`src/rtl/conv_asd_pkg.sv`:
```
// Shared types and constants for the CSD digit scanner: FSM states, the
// controller strobe bundle and the state-to-strobe decode.
package conv_asd_pkg;

  localparam int DEPTH = 16;
  localparam int DW    = 8;
  localparam int KW    = 4;
  localparam int CW    = 5;

  typedef enum logic [2:0] {
    ST_IDLE,
    ST_INIT,
    ST_READ,
    ST_CHECK,
    ST_SAVE,
    ST_NEXT,
    ST_DONE
  } state_t;

  typedef struct packed {
    logic load;
    logic re_csd;
    logic enable;
    logic en_cnt;
    logic load_cnt;
    logic re_k;
    logic we_k;
    logic k_sel;
    logic sel_save_k;
    logic done;
  } strobes_t;

  // Moore decode: every strobe is a pure function of the state it belongs to.
  function automatic strobes_t decode_state(input state_t s);
    strobes_t st;
    st = '0;
    case (s)
      ST_INIT: begin
        st.load     = 1'b1;
        st.load_cnt = 1'b1;
      end
      ST_READ: st.re_csd = 1'b1;
      ST_SAVE: begin
        st.we_k       = 1'b1;
        st.sel_save_k = 1'b1;
        st.en_cnt     = 1'b1;
      end
      ST_NEXT: st.enable = 1'b1;
      ST_DONE: begin
        st.done  = 1'b1;
        st.re_k  = 1'b1;
        st.k_sel = 1'b1;
      end
      default: st = '0;
    endcase
    return st;
  endfunction

endpackage

```
`src/rtl/conv_asd_ctrl.sv`:
```
// Scan controller: walks every digit once, detours through SAVE for nonzero
// digits, and waits in DONE until start is released.
module conv_asd_ctrl
  import conv_asd_pkg::*;
(
  input  logic     clk,
  input  logic     reset,
  input  logic     start,
  input  logic     zi,
  input  logic     zcsd,
  output state_t   state,
  output strobes_t strobes
);

  function automatic state_t next_state(input state_t s, input logic go,
                                        input logic last, input logic zero);
    state_t n;
    n = s;
    case (s)
      ST_IDLE:  n = go ? ST_INIT : ST_IDLE;
      ST_INIT:  n = ST_READ;
      ST_READ:  n = ST_CHECK;
      ST_CHECK: n = zero ? ST_NEXT : ST_SAVE;
      ST_SAVE:  n = ST_NEXT;
      ST_NEXT:  n = last ? ST_DONE : ST_READ;
      ST_DONE:  n = go ? ST_DONE : ST_IDLE;
      default:  n = ST_IDLE;
    endcase
    return n;
  endfunction

  // Strobes are registered alongside the state so they always match it.
  always_ff @(posedge clk) begin
    if (reset) begin
      state   <= ST_IDLE;
      strobes <= '0;
    end else begin
      state   <= next_state(state, start, zi, zcsd);
      strobes <= decode_state(next_state(state, start, zi, zcsd));
    end
  end

endmodule

```
`src/rtl/conv_asd.sv`:
```
// CSD digit scanner: records the indices of nonzero digits of a 16-entry
// digit memory into the K memory in ascending order.
module conv_asd
  import conv_asd_pkg::*;
(
  input  logic          clk,
  input  logic          reset,
  input  logic          start,
  input  logic          weCsd,
  input  logic [KW-1:0] address,
  input  logic [DW-1:0] dataIn,
  input  logic          Zk,
  input  logic          ZCsdK,
  output logic [DW-1:0] dataOut,
  output logic [KW-1:0] dataOutK,
  output logic          Zi,
  output logic          Zcsd,
  output logic          Zcnt,
  output logic          done,
  output logic          Load,
  output logic          reCsd,
  output logic          enable,
  output logic          enCnt,
  output logic          loadCnt,
  output logic          reK,
  output logic          weK,
  output logic          kSel,
  output logic          selSaveK,
  output logic [KW-1:0] sel_i
);

  state_t        state;
  strobes_t      strobes;
  logic [DW-1:0] digit_mem [DEPTH];
  logic [KW-1:0] k_mem     [DEPTH];
  logic [KW-1:0] idx;
  logic [CW-1:0] cnt;
  logic [DW-1:0] data_reg;
  logic [KW-1:0] k_wdata;
  logic          host_write;
  logic          unused_status;

  // Reserved status inputs are accepted but intentionally ignored.
  assign unused_status = ^{Zk, ZCsdK};

  conv_asd_ctrl u_ctrl (
    .clk     (clk),
    .reset   (reset),
    .start   (start),
    .zi      (Zi),
    .zcsd    (Zcsd),
    .state   (state),
    .strobes (strobes)
  );

  assign host_write = weCsd && ((state == ST_IDLE) || (state == ST_DONE));
  assign k_wdata    = strobes.sel_save_k ? idx : address;

  always_ff @(posedge clk) begin
    if (reset) begin
      idx      <= '0;
      cnt      <= '0;
      data_reg <= '0;
    end else begin
      if (strobes.load)
        idx <= '0;
      else if (strobes.enable)
        idx <= idx + 1'b1;

      if (strobes.load_cnt)
        cnt <= '0;
      else if (strobes.en_cnt)
        cnt <= cnt + 1'b1;

      if (strobes.re_csd)
        data_reg <= digit_mem[idx];
    end
  end

  // Both memories are cleared by reset so a fresh scan never sees stale data.
  always_ff @(posedge clk) begin
    if (reset) begin
      for (int a = 0; a < DEPTH; a++) begin
        digit_mem[a] <= '0;
        k_mem[a]     <= '0;
      end
    end else begin
      if (host_write)
        digit_mem[address] <= dataIn;
      if (strobes.we_k)
        k_mem[cnt[KW-1:0]] <= k_wdata;
    end
  end

  assign dataOutK = strobes.k_sel ? k_mem[address] : k_mem[cnt[KW-1:0]];
  assign dataOut  = data_reg;
  assign sel_i    = idx;
  assign Zi       = (idx == KW'(DEPTH - 1));
  assign Zcsd     = (data_reg == '0);
  assign Zcnt     = (cnt == '0);

  assign done     = strobes.done;
  assign Load     = strobes.load;
  assign reCsd    = strobes.re_csd;
  assign enable   = strobes.enable;
  assign enCnt    = strobes.en_cnt;
  assign loadCnt  = strobes.load_cnt;
  assign reK      = strobes.re_k;
  assign weK      = strobes.we_k;
  assign kSel     = strobes.k_sel;
  assign selSaveK = strobes.sel_save_k;

endmodule

```
`config.mk`:
```
export PLATFORM = ihp-sg13g2
export DESIGN_NAME = conv_asd
export DESIGN_NICKNAME = d
export VERILOG_FILES = /design/src/rtl/conv_asd_pkg.sv /design/src/rtl/conv_asd_ctrl.sv /design/src/rtl/conv_asd.sv
export SDC_FILE = /design/constraint.sdc
export NUM_CORES = 1
export LEC_CHECK = 0
export ABC_AREA = 1
export BUFFER_PORTS_ARGS = -buffer_cell sg13g2_buf_4
export CORE_MARGIN = 24
export CORE_UTILIZATION = 40
export DETAILED_ROUTE_END_ITERATION = 12
export SLEW_MARGIN = 25
export SYNTH_ARGS = -nofsm -noshare
export SYNTH_HDL_FRONTEND = slang
export SYNTH_SLANG_ARGS = --single-unit
export TNS_END_PERCENT = 100
```
`constraint.sdc`:
```
create_clock -name clk -period 1.8 [get_ports clk]
set_clock_uncertainty 0.1 [all_clocks]
set_input_delay 0.18 -clock clk [delete_from_list [all_inputs] [get_ports clk]]
set_output_delay 0.18 -clock clk [all_outputs]
set_load 0.05 [all_outputs]
```
# Yosys cells after proc, flatten, opt, wreduce, memory -nomap -nowiden
# Memories as Yosys holds them, arrays and structs flattened. A register that Yosys moved wholly into a read port is not among the register bits.
# Cells that the tools add are included.
# classes
add_sub_neg	2
n_mul	0
div	0
magnitude_cmp	0
n_eq_ne	12
n_shift	0
n_mux	29
n_bitwise	0
n_reduce_logical	8
# ops
op	n
4-bit 2-to-1 mux	7
3-bit one-hot mux with 7 select lines	1
3-bit equality test (second input constant)	6
1-bit 2-to-1 mux	17
3-bit by 2-bit equality test with 1-bit output (second input constant)	3
3-bit 2-to-1 mux	3
8-bit logical NOT	1
8-bit 2-to-1 mux	1
8-bit OR reduction	1
3-bit by 1-bit equality test with 1-bit output (second input constant)	2
5-bit by 1-bit adder with 5-bit output (second input constant)	1
5-bit logical NOT	1
4-bit by 1-bit adder with 4-bit output (second input constant)	1
4-bit equality test (second input constant)	1
4-bit OR reduction	1
3-bit logical NOT	1
2-bit OR reduction	1
1-bit logical AND	1
1-bit logical OR	1
# word_totals
reg_bits	17
latch_bits	0
mem_bits_rw	192
rom_bits	0
in_bits	18
wordCells	61
mem_count	2
# mem_list
memory	words	width	rd	rd_clocked_by_memory_dff	write_ports	line	text
digit_mem	16	8	1	1	16	conv_asd.sv:34	logic [DW-1:0] digit_mem [DEPTH];
k_mem	16	4	2	1	16	conv_asd.sv:35	logic [KW-1:0] k_mem [DEPTH];

# Longest topological paths before layout
# Gate-level depths: netlist of the first run.
# depth
depth_word	8
mapped_depth	12

# Hierarchy
# Synthesis of the first run repeated with hierarchy kept, for this count alone.
# unflattened
cells_unflattened	1616
hier_area_um2	22948.5
# by_module_without_submodules
mod	instances	cells_each	area_per_inst_um2
conv_asd	1	1567	22215.4
conv_asd_ctrl	1	49	733.0

# Worst setup path before layout of the first run
# OpenSTA, ideal clock, no wires.
# synth_path
path_kind	register -> register
start	register idx[2] (netlist: sel_i[2])
end	register u_ctrl.state[2]
setup_ns	0.126
arrival_time_ns	1.482
required_time_ns	1.574
setup_slack_ns	0.092
stages_incl_launch_ff	9
n_path_buf	2
cell_sequence	dfrbpq_1 buf_8 inv_2 buf_2 nor3_1 nand3_1 nand2_1 inv_1 a21oi_1
# synth_via
elab_chain_len	3
# synth_rtl
item	line	text
from (decl)	conv_asd.sv:36	logic [KW-1:0] idx;
from (signal assigned)	conv_asd.sv:68	idx <= idx + 1'b1;
4-bit equality test	conv_asd.sv:98	assign Zi = (idx == KW'(DEPTH - 1));
via Zi	conv_asd.sv:16	output logic Zi,
3-bit 2-to-1 mux	conv_asd_ctrl.sv:25	ST_NEXT: n = last ? ST_DONE : ST_READ;
3-bit one-hot mux with 7 select lines	conv_asd_ctrl.sv:19	case (s)
to (signal assigned)	conv_asd_ctrl.sv:38	state <= next_state(state, start, zi, zcsd);
to (decl)	conv_asd_ctrl.sv:11	output state_t state,
# The timed path passes the listed nets, and every way through them passes these cells.
# A chain may end at the register's enable or synchronous reset.

==> results.yml, run 1 <==
status:
  status: "finished clean"
sta:
  rsz0062_at_grt: "false"
  hold_viol_final: 0
  whs_ns: 0.0891
  slew_violations: 0
  finalSetupTns_ns: 0
  fin_crit_sh_pct: 93.2
  fmax_mhz: 596
  worst_pin_slew_ns: 0.448
  min_period_ns: 1.68
  setup-violations-final: 0
  max_slew_margin_pct: 82.1
  drv_fanout: 0
worst_setup_path:
  crit_arrival_ns: 1.40
  cp.required_ns: 1.52
  crit_fanout: 7
  critical_path_class: "flop to output port"
  critPathCaptureType: "output port"
  reg2reg_slack_ns: 0.15
  worstSetupStartpointType: "flop"
place:
  port_buffers: 44
  gp_congestion: 0.521
  dp_hpwl_um: 38000
floorplanning:
  die_x_um: 282
  rows: 61
  start_util_pct: 40.7
  ios: 47
  nWellTaps: 0
  die_h_um: 282
  dieArea_sq_um: 79700
  fp.coreArea_sq_um: 54000
clocking:
  cts.clk_slew.worst_paths_ns: 0.03
  cts_buffers: 33
  cts-htree-levels: 2
  root_buffer: "buf_8"
  clk_latency_ns: 0.31
  cts_buffer_depth: 3
  cts_tree: "built"
  clkSinkCount: 221
synthesis:
  synthCells: 1579
  yosysSeqAreaShare_pct: 49.3
  synth_warnings: 1
  syn_area_sq_um: 22000
  syn_area_per_cell_sq_um: 13.9
  synthDistinctLibCells: 28
  synth_seq_cells: 221
route:
  first_pass_iters: 5
  highest_layer: "Metal5"
  wire_per_inst_um: 25.9
  routed-wl-metal4_um: 2200
  dr.first_iter.drc_count: 621
  vias_per_cell: 5.65
  ant_nets: 0
  routed_wl_um: 49100
  wl_metal2_um: 24100
  num_vias: 10737
  metal3_length_um: 22800
  route.detailed.drc: 0
worst_hold_path:
  hold_path_class: "input port to flop"
pwr:
  p_sw_mw: 1.92
  power_switching_share_pct: 17.0
  ir_drop_mv: 8.76
  power_frac_comb_pct: 5.5
  p_per_area_nw_per_um2: 446
  power_leakage_nw: 1890
  p_seq_share_pct: 59.9
  clkPwrFrac_pct: 34.6
  internal_power_mw: 9.41
finish:
  drive_above_1_share_pct: 8.11
  fill_cells: 3268
  multi_input_area_sq_um: 8750
  layout_common_cells: "nand2_1, o21ai_1, tiehi"
  area_growth_pct: 15.7
  register_area_sq_um: 10800
  utilization_pct: 47.1
  antenna_cells: 0
  layout_commonest_cell: "nand2_1"
  fin_nets: 1918
global_routing:
  track_usage_pct: 7.98
  grt.overflow.total: 0
  antenna_found_initial: 0
  grt_pass1_vias: 10866
  grt_pass1_wl_um: 75100
  grt_max_degree: 9
flow_run:
  cap_violations: 0
[synth_stat cells, drive strengths merged]
cell type | count | area share (%)
a21oi | 55 | 2.4
a221oi | 2 | 0.13
a22oi | 2 | 0.099
buf | 100 | 5.7
dfrbpq | 221 | 49
inv | 203 | 5.2
nand2 | 436 | 15
nand2b | 19 | 0.78
nand3 | 124 | 5.1
nand3b | 5 | 0.29
nor2 | 128 | 4.6
nor2b | 17 | 0.70
nor3 | 19 | 0.88
nor4 | 1 | 0.050
o21ai | 245 | 10
or3 | 1 | 0.058
tiehi | 1 | 0.033
[path summary, 6_finish.rpt]
check                       start                to  depth (start not counted)
setup / recovery             flop       dataOutK[3]                         10
hold / removal              reset      k_mem[15][3]                          4
setup reg to reg  u_ctrl.state[2]  digit_mem[13][7]                          6
hold reg to reg       k_mem[2][2]       k_mem[2][2]                          2
[registers in the layout, summed over array words and instances, names as in the netlist, named ones only]
signal / flops
k_mem: 64
digit_mem: 128
sel_i: 4
dataOut: 8
u_ctrl.strobes: 5
u_ctrl.state: 3
cnt: 5
[kinds of logic (layout without fill, tap and decap cells)]
| family | count (synthesis) | in the layout | synth area share, % |
|---|---|---|---|
| buffers and inverters | 303 | 403 | 10.9 |
| and+or+nand+nor | 750 | 750 | 27.1 |
| AOI/OAI and AO/OA | 304 | 304 | 12.7 |
| DFF | 221 | 221 | 49.3 |
| other | 1 | 221 | 0.0330 |
[power groups by stage]
stage          registers (mW)  clock network, mW  logic, mW
6_report                 6.78               3.93      0.623
5_1_grt                  6.79               4.13      0.689
4_1_cts                  6.78               3.97      0.614
3_5_place_dp             6.84                  0      0.601
3_3_place_gp             6.84                  0      0.597
2_1_floorplan            6.87                  0      0.391
[through the flow]
stage	cell area, sq um	std cells	worst slack, ns	power (mW)
after floorplan	23600	1799	0.0920	7.26
after global placement	23800	1857	0.190	7.44
after detailed placement	23800	1857	0.152	7.44
final	25400	1899	0.123	11.3
after global routing	25400	1899	0.00573	11.6
after CTS	25400	1898	0.00500	11.4
[critical path, cell delays in order (launching register included)]
cell,delay [ns]
dfrbpq_2,0.24
buf_2,0.13
buf_2,0.11
nor2_1,0.05
nand3b_1,0.11
nand3_1,0.05
nand3_1,0.09
nand2_1,0.05
nand2_1,0.05
nand2_1,0.07
buf_4,0.14
[what timing repair did]
item	4_1_cts	5_1_grt
hold buffers	7	0
pin swaps	0	1
hold endpoints to repair	17	0
resized for setup	5	16
endpoints found under the setup margin	4	5
setup buffers	0	1
[layout make-up]
cell class | count | share of cell area [%]
Multi-Input combinational cell | 1054 | 34.4
Sequential cell | 221 | 42.6
Inverter | 203 | 4.50
Timing Repair Buffer | 166 | 6.64
Tie cell | 221 | 6.31
Clock buffer | 34 | 5.55
[metal layers]
layer	global-route usage, %	vias to the layer above
Metal1	-	5578
Metal2	18.7	4853
Metal3	13.5	304
Metal4	0.250	2
Metal5	0	-
Note: power is estimated with default switching activity, not from simulation.
==> inputs of run 2 (changes only) <==
--- a/config.mk
+++ b/config.mk
@@ -10,8 +10,10 @@
 export CORE_MARGIN = 24
 export CORE_UTILIZATION = 40
 export DETAILED_ROUTE_END_ITERATION = 12
+export SKIP_CTS_REPAIR_TIMING = 1
 export SLEW_MARGIN = 25
 export SYNTH_ARGS = -nofsm -noshare
 export SYNTH_HDL_FRONTEND = slang
+export SYNTH_HIERARCHICAL = 1
 export SYNTH_SLANG_ARGS = --single-unit
 export TNS_END_PERCENT = 100
==> results.yml, run 2 <==
clocking:
  cts.clk_slew.worst_paths_ns: 0.03
  cts_buffers: 33
  clk_latency_ns: 0.31
  root_buffer: "buf_8"
  clkSinkCount: 221
  cts_tree: "built"
  cts_buffer_depth: 3
  cts-htree-levels: 2
synthesis:
  synth_top_area_cell: "dfrbpq_1"
  synth_area_leaders: "dfrbpq_1, nand2_1, nand3_1, nand2_2, o21ai_1"
  synthFlopType: "dfrbpq_1"
  synthCells: 1616
  ys_top_cells_by_count: "nand2_1, nand3_1, dfrbpq_1"
  synth_warnings: 4
  syn_area_per_cell_sq_um: 14.2
  syn_area_sq_um: 22900
  synthDistinctLibCells: 30
  synth_seq_cells: 221
  yosys.area.top_type_share_pct: 47.2
  yosysMostFrequentCell: "nand2_1"
  yosysSeqAreaShare_pct: 47.2
finish:
  utilization_pct: 47.7
  fin_area_sq_um: 26800
  largest_register_ffs: 128
  drive_above_1_share_pct: 15.7
  largest-register: "digit_mem"
  fill_cells: 3429
  area_growth_pct: 16.6
  antenna_cells: 0
  fin_nets: 1979
  layout_common_cells: "nand2_1, nand3_1, tiehi"
  layout_commonest_cell: "nand2_1"
worst_setup_path:
  critPathCaptureType: "flop"
  worstSetupStartpointType: "flop"
  cp.required_ns: 1.89
  critical_path_class: "flop to flop"
  crit_arrival_ns: 1.81
  crit_chain: "xor2_1 -> nor4_2 -> buf_1 -> nand3_1 -> buf_2 -> buf_1 -> nand3_1 -> nand2_2"
  crit_fanout: 7
  cpPeakStageDelay_ns: 0.33
  crit_slowest_cell: "nor4_2"
sta:
  min_period_ns: 1.72
  finalSetupTns_ns: 0
  max_slew_margin_pct: 82.9
  slew_violations: 0
  fin_crit_sh_pct: 95.4
  worst_pin_slew_ns: 0.428
  fmax_mhz: 582
  hold_viol_final: 0
  drv_fanout: 0
  setup-violations-final: 0
  rsz0062_at_grt: "false"
route:
  ant_nets: 0
  wire_per_inst_um: 25.8
  routed_wl_um: 50500
  dr.first_iter.drc_count: 654
  first_pass_iters: 5
  num_vias: 11087
  vias_per_cell: 5.66
  route.detailed.drc: 0
floorplanning:
  nWellTaps: 0
  ios: 47
  dieArea_sq_um: 82700
  start_util_pct: 40.9
  die_x_um: 288
  die_h_um: 288
  rows: 62
  fp.coreArea_sq_um: 56100
place:
  port_buffers: 44
  dpl-instance-area_sq_um: 25100
  dp_hpwl_um: 39600
  gp_congestion: 0.495
pwr:
  ir_drop_mv: 14.1
  fin_total_pwr_mw: 11.3
  p_per_area_nw_per_um2: 421
  power_leakage_nw: 1950
global_routing:
  grt_max_degree: 9
  grt_pass1_wl_um: 76100
  grt_pass1_vias: 10826
  track_usage_pct: 7.94
  grt.overflow.total: 0
  antenna_found_initial: 0
worst_hold_path:
  hold_path_class: "input port to flop"
status:
  status: "finished clean"
flow_run:
  cap_violations: 0
[run 2: area by class of cell]
type | instances | area (sq um) | area share, %
Clock buffer | 34 | 1410 | 5.28
Sequential cell | 221 | 10800 | 40.5
Multi-Input combinational cell | 1171 | 10200 | 38.0
Tie cell | 221 | 1600 | 6.00
Timing Repair Buffer | 198 | 1930 | 7.22
Inverter | 115 | 809 | 3.02
[run 2: critical path, delay by kind of cell, from the launching register on]
kind | cells | cell delay, ns
XOR/XNOR | 1 | 0.13
flip-flops | 1 | 0.22
AND/OR/NAND/NOR | 4 | 0.62
buffers and inverters | 3 | 0.54
[run 2: report_power, final]
group	switching, mW	internal [mW]
Sequential	0.0378	6.74
Clock	1.42	2.49
Combinational	0.424	0.167
Total	1.88	9.39
[run 2: per-stage QoR]
| step | hold WS (ns) | worst slack, ns | cells |
|---|---|---|---|
| 6_report | 0.122 | 0.0831 | 1960 |
| 5_1_grt | 0.117 | 0.00313 | 1960 |
| 4_1_cts | -0.0937 | -0.0366 | 1951 |
| 3_5_place_dp | 0.183 | 0.155 | 1917 |
| 3_3_place_gp | 0.179 | 0.188 | 1917 |
| 2_1_floorplan | 0.133 | 0.229 | 1835 |
[run 2: path summary, 6_finish.rpt]
path                          from          endpoint  slack [ns]  cells past startpoint
setup / recovery   u_ctrl/state[2]   digit_mem[8][0]        0.08                      8
setup reg to reg   u_ctrl/state[2]   digit_mem[8][0]        0.08                      8
hold reg to reg   digit_mem[12][6]  digit_mem[12][6]        0.19                      2
hold / removal               reset   u_ctrl/state[2]        0.12                      3
[run 2: kinds of logic after synthesis]
logic type                synth area share, %
AOI/OAI and AO/OA                        6.06
xor gates and xnor gates               0.0633
buffers and inverters                    8.48
DFF                                      47.2
other                                  0.0633
and+or+nand+nor                          38.1
[run 2: per-layer routing]
| metal | GRT usage [%] | vias to the layer above | routed length (um) | share of wire (%) |
|---|---|---|---|---|
| Metal2 | 20.6 | 5013 | 27900 | 55 |
| Metal3 | 11.9 | 262 | 20800 | 41 |
| Metal5 | 0 | - | 0 | 0 |
| Metal4 | 0.146 | 0 | 1810 | 3.6 |
| Metal1 | - | 5812 | - | - |
==> inputs of run 3 (changes only) <==
--- a/config.mk
+++ b/config.mk
@@ -7,9 +7,12 @@
 export LEC_CHECK = 0
 export ABC_AREA = 1
 export BUFFER_PORTS_ARGS = -buffer_cell sg13g2_buf_4
+export CELL_PAD_IN_SITES_DETAIL_PLACEMENT = 2
+export CELL_PAD_IN_SITES_GLOBAL_PLACEMENT = 2
 export CORE_MARGIN = 24
 export CORE_UTILIZATION = 40
 export DETAILED_ROUTE_END_ITERATION = 12
+export PLACE_DENSITY_LB_ADDON = 0.1
 export SKIP_CTS_REPAIR_TIMING = 1
 export SLEW_MARGIN = 25
 export SYNTH_ARGS = -nofsm -noshare
==> results.yml, run 3 (synthesis gave the netlist of run 2 again) <==
floorplanning:
  start_util_pct: 40.9
  die_x_um: 288
  ios: 47
  nWellTaps: 0
  fp.coreArea_sq_um: 56100
  dieArea_sq_um: 82700
  rows: 62
  die_h_um: 288
sta:
  hold_viol_final: 0
  drv_fanout: 0
  max_slew_margin_pct: 82.2
  worst_slack_ns: 0.135
  fmax_mhz: 601
  rsz0062_at_grt: "false"
  slew_violations: 0
  worst_pin_slew_ns: 0.447
  min_period_ns: 1.66
  setup-violations-final: 0
  fin_crit_sh_pct: 92.5
finish:
  largest-register: "digit_mem"
  layout_commonest_cell: "nand2_1"
  area_growth_pct: 17.3
  fill_cells: 3765
  fin_nets: 1986
  register_area_sq_um: 10800
  multi_input_area_sq_um: 10200
  final_cells: 1967
  drive_above_1_share_pct: 16.4
  antenna_cells: 0
  fin_area_sq_um: 26900
  largest_register_ffs: 128
  layout_common_cells: "nand2_1, nand3_1, tiehi"
global_routing:
  grt_max_degree: 9
  track_usage_pct: 9.49
  grt.overflow.total: 0
  grt_pass1_vias: 12036
  antenna_found_initial: 0
  grt_pass1_wl_um: 90400
worst_setup_path:
  cp.required_ns: 1.52
  critPathCaptureType: "output port"
  critical_path_class: "flop to output port"
  path_delay_family: "simple AND/OR/NAND/NOR gates"
  worstSetupStartpointType: "flop"
  crit_chain: "buf_4 -> buf_2 -> nand2_1 -> nand3_1 -> nand3_1 -> nand3_1 -> nand2_1 -> nand2_1 -> nand2_1 -> buf_4"
  cpPeakStageDelay_ns: 0.20
  crit_arrival_ns: 1.38
  path_common_cell: "nand2_1"
  crit_slowest_cell: "dfrbpq_2"
  path_buf_inv: 3
  crit_fanout: 8
clocking:
  cts-htree-levels: 2
  root_buffer: "buf_8"
  clk_latency_ns: 0.31
  cts_buffers: 33
  cts.clk_slew.worst_paths_ns: 0.03
  clkSinkCount: 221
  cts_buffer_depth: 3
  cts_tree: "built"
pwr:
  p_per_area_nw_per_um2: 422
  power_leakage_nw: 1910
  p_seq_share_pct: 59.5
  power_frac_comb_pct: 5.5
  fin_total_pwr_mw: 11.4
  internal_power_mw: 9.40
  ir_drop_mv: 11.0
  clkPwrFrac_pct: 34.9
  power_switching_share_pct: 17.3
  p_sw_mw: 1.96
route:
  wire_per_inst_um: 30.5
  vias_per_cell: 5.69
  routed_wl_um: 60000
  ant_nets: 0
  dr.first_iter.drc_count: 542
  first_pass_iters: 4
  num_vias: 11196
  route.detailed.drc: 0
worst_hold_path:
  hold_path_class: "input port to flop"
place:
  dp_hpwl_um: 47000
  gp_congestion: 0.446
  dpl-instance-area_sq_um: 25300
  port_buffers: 44
  place_ws_ns: 0.150
  post-place-cells: 1922
status:
  status: "finished clean"
flow_run:
  cap_violations: 0
[run 3: worst paths after layout]
kind                            slack [ns]        startpoint  cells after the start          endpoint
worst max-delay path                  0.14              flop                     10       dataOutK[1]
worst min-delay path                  0.15        address[3]                      5       k_mem[0][3]
worst max register to register        0.20   u_ctrl/state[2]                      7  digit_mem[10][3]
worst min register to register        0.19  digit_mem[13][0]                      2  digit_mem[13][0]
[run 3: through the flow]
stage	setup TNS, ns	hold WS (ns)	util (%)
floorplan	0	0.133	-
detailed placement	0	0.184	45.1
finish	0	0.150	48.0
global route	0	0.152	48.0
CTS	-0.140	-0.0916	47.6
global placement	0	0.177	45.1
[run 3: layout make-up]
type / count / area share [%]
inverter: 115 / 3.02
tie: 221 / 5.96
clock buffer: 34 / 5.24
timing repair buffer: 205 / 7.77
sequential: 221 / 40.2
multi-input combinational: 1171 / 37.8
[run 3: tightest hold or removal path: cells and delay by family]
family	cells	cell delay, ns
AO/OA/AOI/OAI	2	0.15
buffers and inverters	2	0.13
AND/OR/NAND/NOR	1	0.06
[run 3: routing by layer]
layer | up-vias | GRT usage (%) | wire (um) | part of all wire [%]
Metal1 | 5845 | - | - | -
Metal2 | 5218 | 26.1 | 35900 | 60
Metal3 | 133 | 13.1 | 22800 | 38
Metal4 | 0 | 0.172 | 1270 | 2.1
Metal5 | - | 0 | 0 | 0
[run 3: power by group through the flow]
| stage | logic [mW] | registers, mW | clock network (mW) |
|---|---|---|---|
| after detailed placement | 0.608 | 6.83 | 0 |
| after CTS | 0.612 | 6.77 | 3.99 |
| final | 0.630 | 6.77 | 3.97 |
| after floorplan | 0.356 | 6.85 | 0 |
| after global routing | 0.699 | 6.77 | 4.17 |
| after global placement | 0.598 | 6.82 | 0 |
